===== src/rtl/ram_bist_controller.sv =====
// RAM BIST initiator: fills DEPTH words with an 8-bit LFSR pattern, reads them back and compares.
// Ports: clk/rst (sync, active-high), start/seed request, we/addr/din/dout RAM port, busy/done/pass/fail_cnt/first_fail_addr results.
// Latency start->done 2*DEPTH+READ_LAT+1 (4*DEPTH+2*READ_LAT+1 with BIST_INVERT_PASS_EN); no backpressure, start ignored unless idle.
module ram_bist_controller #(
  parameter int DEPTH    = 16,
  parameter int ADDR_W   = 8,
  parameter int READ_LAT = 1
) (
  input  logic              clk,
  input  logic              rst,
  input  logic              start,
  input  logic [7:0]        seed,
  output logic              we,
  output logic [ADDR_W-1:0] addr,
  output logic [7:0]        din,
  input  logic [7:0]        dout,
  output logic              busy,
  output logic              done,
  output logic              pass,
  output logic [7:0]        fail_cnt,
  output logic [ADDR_W-1:0] first_fail_addr
);

  typedef enum logic [2:0] {IDLE, WRITE, READ, DRAIN, DONE} state_t;

  localparam logic [ADDR_W-1:0] LAST_ADDR  = ADDR_W'(DEPTH - 1);
  localparam logic [2:0]        LAST_DRAIN = 3'(READ_LAT - 1);

  state_t            state;
  logic [7:0]        seed_q;     // seed with 0 already replaced by 1
  logic [7:0]        pat;        // true LFSR value belonging to the current addr
  logic              inv;        // second (inverted-data) pass in progress
  logic [2:0]        drain_cnt;

  // Delay line aligning each issued read with its returning dout.
  logic [READ_LAT-1:0] dl_vld;
  logic [7:0]          dl_exp  [READ_LAT];
  logic [ADDR_W-1:0]   dl_addr [READ_LAT];

  logic [7:0] pat_nx;
  logic [7:0] seed_eff;
  logic       mism;
  logic [7:0] fail_nx;

  function automatic logic [7:0] lfsr_step(input logic [7:0] v);
    // x^8+x^6+x^5+x^4+1, shift left, feedback into bit 0
    return {v[6:0], v[7] ^ v[5] ^ v[4] ^ v[3]};
  endfunction

  assign pat_nx   = lfsr_step(pat);
  assign seed_eff = (seed == 8'h00) ? 8'h01 : seed;

  // Failure count including the compare happening at this edge, so the
  // DONE-entry edge can publish pass from the final count.
  always_comb begin
    mism    = dl_vld[READ_LAT-1] && (dout != dl_exp[READ_LAT-1]);
    fail_nx = fail_cnt;
    if (mism && fail_cnt != 8'hFF) fail_nx = fail_cnt + 8'd1;
  end

  always_ff @(posedge clk) begin
    if (rst) begin
      state           <= IDLE;
      we              <= 1'b0;
      addr            <= '0;
      din             <= 8'h00;
      busy            <= 1'b0;
      done            <= 1'b0;
      pass            <= 1'b0;
      fail_cnt        <= 8'h00;
      first_fail_addr <= '0;
      seed_q          <= 8'h00;
      pat             <= 8'h00;
      inv             <= 1'b0;
      drain_cnt       <= 3'd0;
      dl_vld          <= '0;
    end else begin
      dl_vld[0]  <= (state == READ);
      dl_exp[0]  <= inv ? ~pat : pat;
      dl_addr[0] <= addr;
      for (int i = 1; i < READ_LAT; i++) begin
        dl_vld[i]  <= dl_vld[i-1];
        dl_exp[i]  <= dl_exp[i-1];
        dl_addr[i] <= dl_addr[i-1];
      end

      fail_cnt <= fail_nx;
      if (mism && fail_cnt == 8'h00) first_fail_addr <= dl_addr[READ_LAT-1];

      case (state)
        IDLE: begin
          if (start) begin
            seed_q          <= seed_eff;
            pat             <= seed_eff;
            inv             <= 1'b0;
            fail_cnt        <= 8'h00;
            first_fail_addr <= '0;
            pass            <= 1'b0;
            busy            <= 1'b1;
            we              <= 1'b1;
            addr            <= '0;
            din             <= seed_eff;
            state           <= WRITE;
          end
        end
        WRITE: begin
          if (addr == LAST_ADDR) begin
            we    <= 1'b0;
            addr  <= '0;
            din   <= 8'h00;
            pat   <= seed_q;
            state <= READ;
          end else begin
            addr <= addr + ADDR_W'(1);
            pat  <= pat_nx;
            din  <= inv ? ~pat_nx : pat_nx;
          end
        end
        READ: begin
          if (addr == LAST_ADDR) begin
            drain_cnt <= 3'd0;
            state     <= DRAIN;
          end else begin
            addr <= addr + ADDR_W'(1);
            pat  <= pat_nx;
          end
        end
        DRAIN: begin
          if (drain_cnt == LAST_DRAIN) begin
`ifdef BIST_INVERT_PASS_EN
            if (!inv) begin
              inv   <= 1'b1;
              pat   <= seed_q;
              we    <= 1'b1;
              addr  <= '0;
              din   <= ~seed_q;
              state <= WRITE;
            end else begin
              done  <= 1'b1;
              pass  <= (fail_nx == 8'h00);
              state <= DONE;
            end
`else
            done  <= 1'b1;
            pass  <= (fail_nx == 8'h00);
            state <= DONE;
`endif
          end else begin
            drain_cnt <= drain_cnt + 3'd1;
          end
        end
        DONE: begin
          done  <= 1'b0;
          busy  <= 1'b0;
          state <= IDLE;
        end
        default: state <= IDLE;
      endcase
    end
  end

endmodule


===== config.mk =====
export PLATFORM = ihp-sg13g2
export DESIGN_NAME = ram_bist_controller
export DESIGN_NICKNAME = d
export VERILOG_FILES = /design/src/rtl/ram_bist_controller.sv
export SDC_FILE = /design/constraint.sdc
export NUM_CORES = 1
export LEC_CHECK = 0
export BUFFER_PORTS_ARGS = -buffer_cell sg13g2_buf_2
export CORE_ASPECT_RATIO = 1.1
export CORE_MARGIN = 20
export CORE_UTILIZATION = 23
export DETAILED_ROUTE_END_ITERATION = 6
export PLACE_DENSITY = 0.43
export SLEW_MARGIN = 25
export SYNTH_ARGS = -nofsm -noshare
export SYNTH_HDL_FRONTEND = slang
export SYNTH_SLANG_ARGS = --single-unit
export TNS_END_PERCENT = 20

===== constraint.sdc =====
create_clock -name clk -period 1.2 [get_ports clk]
set_input_delay 0.12 -clock clk [delete_from_list [all_inputs] [get_ports clk]]
set_output_delay 0.12 -clock clk [all_outputs]
set_load 0.03 [all_outputs]

==> results of run 1 <==
layout by cell type (no fill, tap or decap), types with 7 or more instances in the layout:
master and count:
xor2_1 9, inv_1 23, nand2b_1 7, mux2_1 9, tiehi 75, buf_8 13, nand4_1 7, nand3_1 17
nor2_1 23, nor3_1 8, buf_16 17, dfrbpq_1 69, o21ai_1 39, or4_1 8, buf_2 65, a21oi_1 40
nor2b_1 7, a221oi_1 21, buf_1 58, nand2_1 38
worst max-delay path by stage:
| stage | start | endpoint | slack [ns] |
|---|---|---|---|
| finish | addr[1] | pat[5] | 0.001 |
| global route | addr[1] | pat[0] | -0.09 |
| CTS | addr[1] | pat[1] | 0.01 |
| detailed placement | addr[4] | pat[1] | -0.04 |
| global placement | addr[4] | pat[6] | -0.04 |
| floorplan | addr[1] | pat[0] | 0.01 |
worst max-delay path, delay by kind of cell (launching register included):
kind,cells,cell delay [ns]
and+or+nand+nor,2,0.32
AOI/OAI and AO/OA,3,0.28
buffers and inverters,3,0.27
DFF,1,0.19
state kept, by name, indices dropped and copies added (netlist names):
| name | flops |
|---|---|
| din | 8 |
| pat | 8 |
| pass | 1 |
| done | 1 |
| addr | 8 |
| fail_cnt | 8 |
| seed_q | 8 |
| dl_exp | 8 |
| dl_addr | 8 |
| state | 3 |
| dl_vld | 1 |
| first_fail_addr | 8 |
| busy | 1 |
| drain_cnt | 3 |
| we | 1 |
power by group through the flow:
stage          Sequential, W  Clock [W]  Combinational [W]
3_5_place_dp         0.00373          0           0.000740
5_1_grt              0.00372    0.00302           0.000914
4_1_cts              0.00371    0.00292           0.000777
3_3_place_gp         0.00373          0           0.000732
2_1_floorplan        0.00375          0           0.000458
6_report             0.00371    0.00284           0.000824
per-layer routing:
metal / track usage, % / vias to the layer above / routed length [um]
Metal5: 0 / - / 6
Metal4: 0 / 2 / 76
Metal3: 7.74 / 19 / 7010
Metal2: 11.1 / 1469 / 8130
Metal1: - / 1842 / -
stage by stage:
| step | std cells | worst slack [ns] | hold slack [ns] | utilization (%) | TNS [ns] |
|---|---|---|---|---|---|
| 6_report | 610 | 0.00103 | 0.0236 | 32.0 | 0 |
| 3_5_place_dp | 569 | -0.0412 | 0.289 | 28.2 | -0.216 |
| 5_1_grt | 610 | -0.0937 | 0.0184 | 32.0 | -1.30 |
| 3_3_place_gp | 569 | -0.0419 | 0.280 | 28.2 | -0.245 |
| 2_1_floorplan | 474 | 0.00960 | 0.226 | - | 0 |
| 4_1_cts | 598 | 0.00965 | 0.0135 | 31.4 | 0 |
logic make-up after synthesis:
logic type | share of synthesized area, %
xor gates and xnor gates | 2.31
AOI/OAI and AO/OA | 17.1
and+or+nand+nor | 19.7
buffers and inverters | 5.33
muxes | 2.36
other | 0.105
DFF | 53.1
final cells by class:
class	instances	area share [%]
multi-input cells	280	30.8
flip-flops and latches	75	39.2
tie cells	75	5.79
clock buffers	17	7.97
inverters	18	1.04
repair buffers	140	14.9
clock inverters	5	0.290
timing repair:
item / in CTS / in global routing
endpoints found under the setup margin: 11 / 36
resized for setup: 10 / 24
gates cloned: 0 / 0
setup buffers: 8 / 12
pin swaps: 4 / 16
==> impl_results.md, run 1 <==
- Clk sinks: 75
- Outcome: finished, violations left
- Hold Path End: seed_q[5]
- Peak supply drop: 21.2 mV
- Iteration-0 DRC Markers: roughly 110
- Top cell type by total area after synthesis: dfrbpq_1
- Critical Path Source Type: flip-flop
- Initial antenna violation count: 0
- Initial Util: a little under a quarter
- Switch share: 18.9%
- Flop pwr share: 50.3%
- Clock group share of total power: 38.6%
- Routed wire per std cell: 25.0 um
- Maximum clock rate: 0.834 GHz
- Post-route DRC violation count: 0
- Clock Tree Root: buf_8
- Hold path cells: 3
- Final Critical Period: 1.20 ns
- Logic pwr share: roughly 11%
- Final Hold Vio Count: 0
- Vias in the first global route: between 3000 and 4000
- Vias per Instance: ~5.5
- Row Count: 47
- LEAKAGE: 1290 nW
- Die height: 222 um
- Die X: 205 um
- Register area share after synthesis: between 50 and 60%
- Share of the synthesized area in the top cell type: ~53%
- Seq cells post-synth: 75
- Most common cell in the netlist: dfrbpq_1
- Placer Congestion: ~0.51
- Crit-path max cell delay: 0.25 ns
- Min-delay src: seed[5]
- Clk buf depth: 2
- Setup CP Type: reg2reg
- Top_reg_cell synth: dfrbpq_1
- Die area: 45600 um2
- Worst r2r dst: pat[5]
- Ports: 55
- CTS Buf Count: 17
- DP HPWL: between 10000 and 15000 um
- Register area: 3690 um2
- Syn_area_per_cell: 17.3 um2
- First-pass GRT wire length: 23600 um
- Placed Area: 8280 um2
- Final Max Tran Viols: 0
- Clock skew: 0.0106 ns
- Htree depth: 4
- Max-fanout violation count: 1
- Critical path's most frequent cell: a221oi_1
- P_sw: 0.00139 W
- Fraction of layout cells with a size suffix above 1: about a fifth
- Final ANT Viol Nets: 0
- GRT Util Overall: 4.62%
- DR vias: 3332
- Layout overhead on the synthesized area: 35.9%
- Post-CTS Hold Buffers: 0
- FILL cells: 1978
- Antenna cells: 0
- Crit path cell chain: buf_1, nand2_2, or4_1, a21oi_2, buf_8, buf_2, a221oi_1, a221oi_1
- Largest net degree at the start of global routing: 17
- Max-cap violations: 0
- Mapped Cells: 400
- CP required: 1.35 ns
- Clock Pin Slew Worst Setup and Hold Paths: 0.03 ns
- Post-synth top cells: dfrbpq_1 (75), nand2_1 (43), a21oi_1 (42)
- First-pass DRT Iterations: 4
- Drt total wl: 15200 um
- Worst Max-Slew Pin Slew: 0.252 ns
- Synth top area cells: dfrbpq_1 (53%), a21oi_1 (5.5%), o21ai_1 (5.1%)
- Layout Nets: 626
- Core ar.: 29300 um2
- RSZ-0062 raised after global routing: true
- Total power draw: around 0.0074 W
- Port bufs: 54
- N_taps: 0
- WP data arrival: roughly 1.4 ns
- RR Startpoint: addr[1]
- Setup violations, final: 0
- Type of the most critical hold path: in2reg
- Yosys warning total: 1
- Violated checks: max-fanout violations
- CTS tree: done
- Power Density: 784 nW/um2
- P_int: 0.00598 W
- GRT overflow: 0
- Post-synthesis cell type count: 35
- Mapped cell area: about 6900 um2
- Worst-path fanout max: 5
- Slowest cell on the critical path: or4_1
- Post-route cell area: 9400 um2
- R2R cell count: 8
- Tcrit/Tclk final: 99.9%
- R2r setup slk: just over 0.001 ns
- Clock latency on the worst-skew pair: 0.30 ns
- Area taken by multi-input logic gates: 2900 um2
- Setup crit end kind: flip-flop
- Max_slew headroom: 90.0%
Power figures use the tool's default switching activity.
==> run 2: changes to the inputs <==
--- a/config.mk
+++ b/config.mk
@@ -5,12 +5,14 @@
 export SDC_FILE = /design/constraint.sdc
 export NUM_CORES = 1
 export LEC_CHECK = 0
+export ABC_AREA = 1
 export BUFFER_PORTS_ARGS = -buffer_cell sg13g2_buf_2
 export CORE_ASPECT_RATIO = 1.1
 export CORE_MARGIN = 20
 export CORE_UTILIZATION = 23
 export DETAILED_ROUTE_END_ITERATION = 6
 export PLACE_DENSITY = 0.43
+export RECOVER_POWER = 100
 export SLEW_MARGIN = 25
 export SYNTH_ARGS = -nofsm -noshare
 export SYNTH_HDL_FRONTEND = slang
==> constraint.sdc (replaced) <==
create_clock -name clk -period 1.4 [get_ports clk]
set_input_delay 0.14 -clock clk [delete_from_list [all_inputs] [get_ports clk]]
set_output_delay 0.14 -clock clk [all_outputs]
set_load 0.03 [all_outputs]
==> run 2 against run 1 <==
Net effect: the run still ends with max-fanout violations unresolved; cell count fell by 3.4%; global-route usage decreased by 0.24 points; critical path depth increased by 3; area after synthesis down 4.5%; clock skew is 0.0053 ns lower; count of clock-buffer cells in the layout stayed put; combinational power grew 130%; hold slack better by 0.022 ns; utilization decreased by 1.3 points; setup slack improved by 0.095 ns; non-clock buffer count fell by 37; critical path type unchanged; critical endpoint is now addr[1].
==> impl_results.md, run 2 <==
- Outcome: finished, violations left
- Violated checks: max-fanout violations
- GRT overflow: 0
- Top_reg_cell synth: dfrbpq_1
- Yosys warning total: 1
- Most frequent cells in the layout: buf_1 (78), tiehi (75), dfrbpq_1 (74)
- FILL cells: between 1500 and 2000
- Metal2 WL: 7360 um
- DP HPWL: about 11000 um
- Clock latency on the worst-skew pair: around 0.30 ns
- Highest metal used: Metal4
- Switch share: between 20% and 30%
- Htree depth: 4
- Post-synthesis cell type count: 26
- Core ar.: roughly 28000 um2
- Placer Congestion: 0.485
- Drt total wl: around 14000 um
- WP data arrival: 1.47 ns
- Top cell type by total area after synthesis: dfrbpq_1
- Flop pwr share: 46.7%
- Max_slew headroom: 91.3%
- Largest net degree at the start of global routing: 17
- N_taps: 0
- Antenna cells: 0
- Fraction of layout cells with a size suffix above 1: approximately a tenth
- Final ANT Viol Nets: 0
- Critical Path Source Type: flip-flop
- Clock Tree Root: buf_8
- Seq cells post-synth: 75
- First-pass DRT Iterations: 4
- Initial antenna violation count: 0
- Port bufs: 54
- Mapped Cells: 405
- Final Hold Vio Count: 0
- Post-synth top cells: dfrbpq_1 (75), inv_1 (51), nand2_1 (51)
- Die area: 43900 um2
- CTS Buf Count: 17
- Type of the most critical hold path: in2reg
- Share of the synthesized area in the top cell type: between 50% and 60%
- Max-cap violations: 0
- Ports: 55
- Layout overhead on the synthesized area: 30.6%
- Maximum clock rate: 0.767 GHz
- Final core utilization: 30.8%
- Metal3 Wirelength: 6410 um
- Setup crit end kind: flip-flop
- Mapped cell area: between 6000 and 7000 um2
- Synth top area cells: dfrbpq_1 (56%), nand2_1 (5.6%), a21oi_1 (5.2%)
- DR WL Metal4: between 150 and 200 um
- Final Critical Period: about 1.3 ns
- Die height: 218 um
- Clk buf depth: 2
- DR vias: 3158
- Most common cell in the netlist: dfrbpq_1
- Syn_area_per_cell: 16.3 um2
- Most common cell after layout, fill and taps aside: buf_1
- Routed wire per std cell: 23.7 um
- Peak supply drop: 18.0 mV
- Tcrit/Tclk final: around 93%
- CTS tree: done
- Clk sinks: 75
- Register area share after synthesis: 55.7%
- Logic pwr share: 23.4%
- Clock skew: roughly 0.0052 ns
- Setup TNS: 0 ns
- Vias per Instance: about 5.4
- P_sw: 0.00219 W
- P_int: 0.00598 W
- Setup CP Type: reg2reg
- Die X: 202 um
- Final Max Tran Viols: 0
- Worst Max-Slew Pin Slew: 0.218 ns
- First-pass GRT wire length: roughly 21000 um
- GRT Util Overall: around 4.4%
- Power Density: 948 nW/um2
- Clock group share of total power: 29.9%
- Clock Pin Slew Worst Setup and Hold Paths: 0.03 ns
- Post-CTS Hold Buffers: 0
- Vias in the first global route: 3236
- CP required: 1.57 ns
- Iteration-0 DRC Markers: 154
- Register area: 3680 um2
- Worst-path fanout max: 6
- Row Count: 46
- Post-route DRC violation count: 0
- Initial Util: 23.5%
- Setup violations, final: 0
- Layout Nets: 605
- LEAKAGE: 1250 nW
- Area taken by multi-input logic gates: 2520 um2
- Max-fanout violation count: 1
- R2r setup slk: around 0.096 ns
run 2: worst paths after layout:
path / startpoint / to / cells past startpoint
setup / recovery: addr[1] / addr[1] / 11
hold / removal: seed[6] / seed_q[6] / 3
setup reg to reg: addr[1] / addr[1] / 11
hold reg to reg: dl_addr[0][6] / dl_addr[0][6] / 2
run 2: final cells by class:
| type | instances | share of cell area, % |
|---|---|---|
| Sequential cell | 75 | 42.6 |
| Multi-Input combinational cell | 261 | 29.2 |
| Clock buffer | 17 | 8.69 |
| Timing Repair Buffer | 103 | 9.45 |
| Tie cell | 75 | 6.31 |
| Inverter | 53 | 3.37 |
| Clock inverter | 5 | 0.316 |
run 2: kinds of logic (layout without fill, tap and decap cells):
logic type / after synthesis / in the layout / share of synthesized area [%]
flops: 75 / 75 / 55.7
other cells: 1 / 75 / 0.110
mux: 11 / 11 / 3.02
xor+xnor: 13 / 13 / 2.86
buf+inv: 68 / 178 / 6.35
compound gates: 97 / 97 / 14.5
simple gates: 140 / 140 / 17.5
run 2: metal layers:
| layer | vias to the layer above | global-route usage [%] |
|---|---|---|
| Metal5 | - | 0 |
| Metal4 | 0 | 0.0592 |
| Metal3 | 48 | 7.24 |
| Metal2 | 1403 | 10.5 |
| Metal1 | 1707 | - |
run 2: timing repair:
item | CTS | global route
gates resized for setup | 0 | 8
endpoints found under the setup margin | 0 | 16
setup buffers | 0 | 13
run 2: power groups by stage:
| stage | registers [W] | clock network (W) | logic, W |
|---|---|---|---|
| final | 0.00382 | 0.00244 | 0.00191 |
| after global routing | 0.00387 | 0.00259 | 0.00214 |
| after CTS | 0.00383 | 0.00250 | 0.00187 |
| after detailed placement | 0.00386 | 0 | 0.00186 |
| after global placement | 0.00386 | 0 | 0.00187 |
| after floorplan | 0.00390 | 0 | 0.00111 |
run 2: critical path, cell delays in order, from the launching register on:
cell and delay (ns):
dfrbpq_1 0.19, nand2_2 0.06, inv_1 0.06, nand2_2 0.07, nor2_2 0.09, nand2_2 0.11
a22oi_1 0.17, buf_4 0.16, buf_4 0.11, nor2_1 0.05, nor2_1 0.06, nor3_1 0.04
run 2: per-stage QoR:
step	hold WS [ns]	cells	setup slack, ns	cell area (um2)	power, W
after CTS	0.0370	576	0.0167	8560	0.00821
after global placement	0.278	554	0.0717	7790	0.00572
after floorplan	0.243	479	0.176	7140	0.00501
after detailed placement	0.278	554	0.0370	7790	0.00572
after global routing	0.0414	589	-0.00518	8620	0.00860
final	0.0456	589	0.0957	8620	0.00817
==> run 3: changes to the inputs <==
--- a/config.mk
+++ b/config.mk
@@ -5,7 +5,6 @@
 export SDC_FILE = /design/constraint.sdc
 export NUM_CORES = 1
 export LEC_CHECK = 0
-export ABC_AREA = 1
 export BUFFER_PORTS_ARGS = -buffer_cell sg13g2_buf_2
 export CORE_ASPECT_RATIO = 1.1
 export CORE_MARGIN = 20
==> run 3 against run 2 <==
Net effect: the flow still finishes with violations (max-fanout violations); largest cell class unchanged; count of clock-buffer cells in the layout unchanged; largest power group unchanged; via count increased by 1.3%; combinational power down 69%.
==> impl_results.md, run 3 (synthesized netlist as in run 1, its figures left out) <==
- Clock Tree Root: buf_8
- GRT Util Overall: 4.42%
- Clock Pin Slew Worst Setup and Hold Paths: 0.03 ns
- Drt total wl: 14500 um
- Outcome: finished, violations left
- Final core utilization: 30.0%
- Htree depth: 4
- Maximum clock rate: slightly below 0.8 GHz
- Layout Nets: a little under 600
- Final Hold Vio Count: 0
- Peak supply drop: 7.22 mV
- Min-delay src: seed[2]
- Vias per Instance: 5.56
- DP HPWL: 11700 um
- Tcrit/Tclk final: 90.7%
- Post-route DRC violation count: 0
- Placer Congestion: a little over 0.5
- FILL cells: 2009
- Hold path cells: 3
- WP data arrival: between 1 and 1.5 ns
- Core ar.: 29300 um2
- Die X: 205 um
- Critical Path Source Type: flip-flop
- Type of the most critical hold path: in2reg
- Max-cap violations: 0
- R2r setup slk: 0.13 ns
- Clk sinks: 75
- Violated checks: max-fanout violations
- First-pass DRT Iterations: 4
- Clk buf depth: 2
- Setup crit end kind: flip-flop
- Layout overhead on the synthesized area: 27.2%
- Setup WS pre-CTS: ~0.11 ns
- Ports: between 50 and 60
- Metal3 Wirelength: 6760 um
- Power Density: about 710 nW/um2
- Metal2 WL: approximately 7600 um
- N_taps: 0
- Setup ws final: 0.130 ns
- Placed cells: 551
- Max_slew headroom: slightly above 90%
- Final Critical Period: around 1.3 ns
- First-pass GRT wire length: 22300 um
- CTS tree: done
- Initial antenna violation count: 0
- Setup violations, final: 0
- CP required: about 1.6 ns
- Antenna cells: 0
- Port bufs: 54
- Worst Max-Slew Pin Slew: 0.223 ns
- CTS Buf Count: 17
- Final ANT Viol Nets: 0
- Cell Count, Final, Fillers Out: 575
- Vias in the first global route: 3304
- Die area: 45600 um2
- Setup CP Type: reg2reg
- DR vias: 3199
- R2R cell count: 6
- Routed wire per std cell: 25.2 um
- Iteration-0 DRC Markers: roughly 130
- DR WL Metal4: 93 um
- LEAKAGE: roughly 1300 nW
- GRT overflow: 0
- Worst r2r dst: pat[7]
- Max-fanout violation count: 1
- Die height: 222 um
- Hold Path End: seed_q[2]
- Most common cell after layout, fill and taps aside: buf_1
- Row Count: 47
- Final Max Tran Viols: 0
- Fraction of layout cells with a size suffix above 1: 8.87%
- Clock skew: 0.00993 ns
- RR Startpoint: addr[1]
- Worst-path fanout max: 8
- Most frequent cells in the layout: buf_1 (81), dfrbpq_1 (75), tiehi (75)
- Clock latency on the worst-skew pair: 0.30 ns
- Initial Util: 23.6%
- Largest net degree at the start of global routing: 17
run 3: cell types whose count changed in the layout (fill, tap and decap cells not counted), sizes merged, moves of 5 or more:
| cell | change |
|---|---|
| a21oi | +5 |
| nor2b | +5 |
| inv | -35 |
| a221oi | +13 |
| nand3 | +5 |
| a22oi | -7 |
| nor3 | -7 |
| or4 | +8 |
| xor2 | +9 |
| nand2b | +7 |
| xnor2 | -11 |
| nand2 | -12 |
| nor2 | -11 |
run 3: power by group:
part | switching (W) | total [W] | internal (W)
Clock | 0.000727 | 0.00245 | 0.00172
Combinational | 0.000381 | 0.000595 | 0.000214
Sequential | 0.0000750 | 0.00318 | 0.00310
Total | 0.00118 | 0.00622 | 0.00503
run 3: worst max path at each step:
stage | start | endpoint | slack [ns]
after floorplan | addr[1] | pat[0] | 0.21
after global placement | addr[2] | pat[1] | 0.09
after detailed placement | addr[2] | pat[1] | 0.11
after CTS | addr[2] | pat[1] | 0.06
after global routing | addr[2] | pat[1] | -0.0005
final | addr[1] | pat[7] | 0.13
run 3: per-stage QoR:
step / cell area [um2] / TNS [ns] / hold slack [ns] / total power [W]
after floorplan: 7450 / 0 / 0.246 / 0.00361
after global placement: 8070 / 0 / 0.277 / 0.00381
after detailed placement: 8070 / 0 / 0.280 / 0.00381
after CTS: 8850 / 0 / 0.00665 / 0.00630
after global routing: 8800 / -0.000490 / 0.0336 / 0.00644
final: 8800 / 0 / 0.0467 / 0.00622
run 3: repair_timing:
item	CTS	global route
setup endpoints to repair	0	9
setup buffers	0	1
gates resized for setup	0	3
hold endpoints to repair	0	1
hold buffers	0	1
run 3: worst max-delay path, cell delays in order, from the launching register on:
cell and delay, ns:
dfrbpq_1 0.24, nand3_1 0.12, buf_4 0.11, or4_1 0.21, nor2_2 0.18, a221oi_1 0.13, a221oi_1 0.15
run 3: final cells by class:
class                      count  area (um2)  share of cell area, %
clock buffer                  17         749                   8.52
clock inverter                 5        27.2                  0.309
inverter                      18        98.0                   1.11
multi-input combinational    280        2870                   32.6
sequential                    75        3670                   41.8
tie                           75         544                   6.19
timing repair buffer         105         838                   9.53
run 3: per-layer routing:
layer	share of wire [%]	vias up	global-route usage [%]
Metal3	47	19	7.43
Metal5	0	-	0
Metal4	0.64	0	0
Metal1	-	1770	-
Metal2	53	1410	10.6
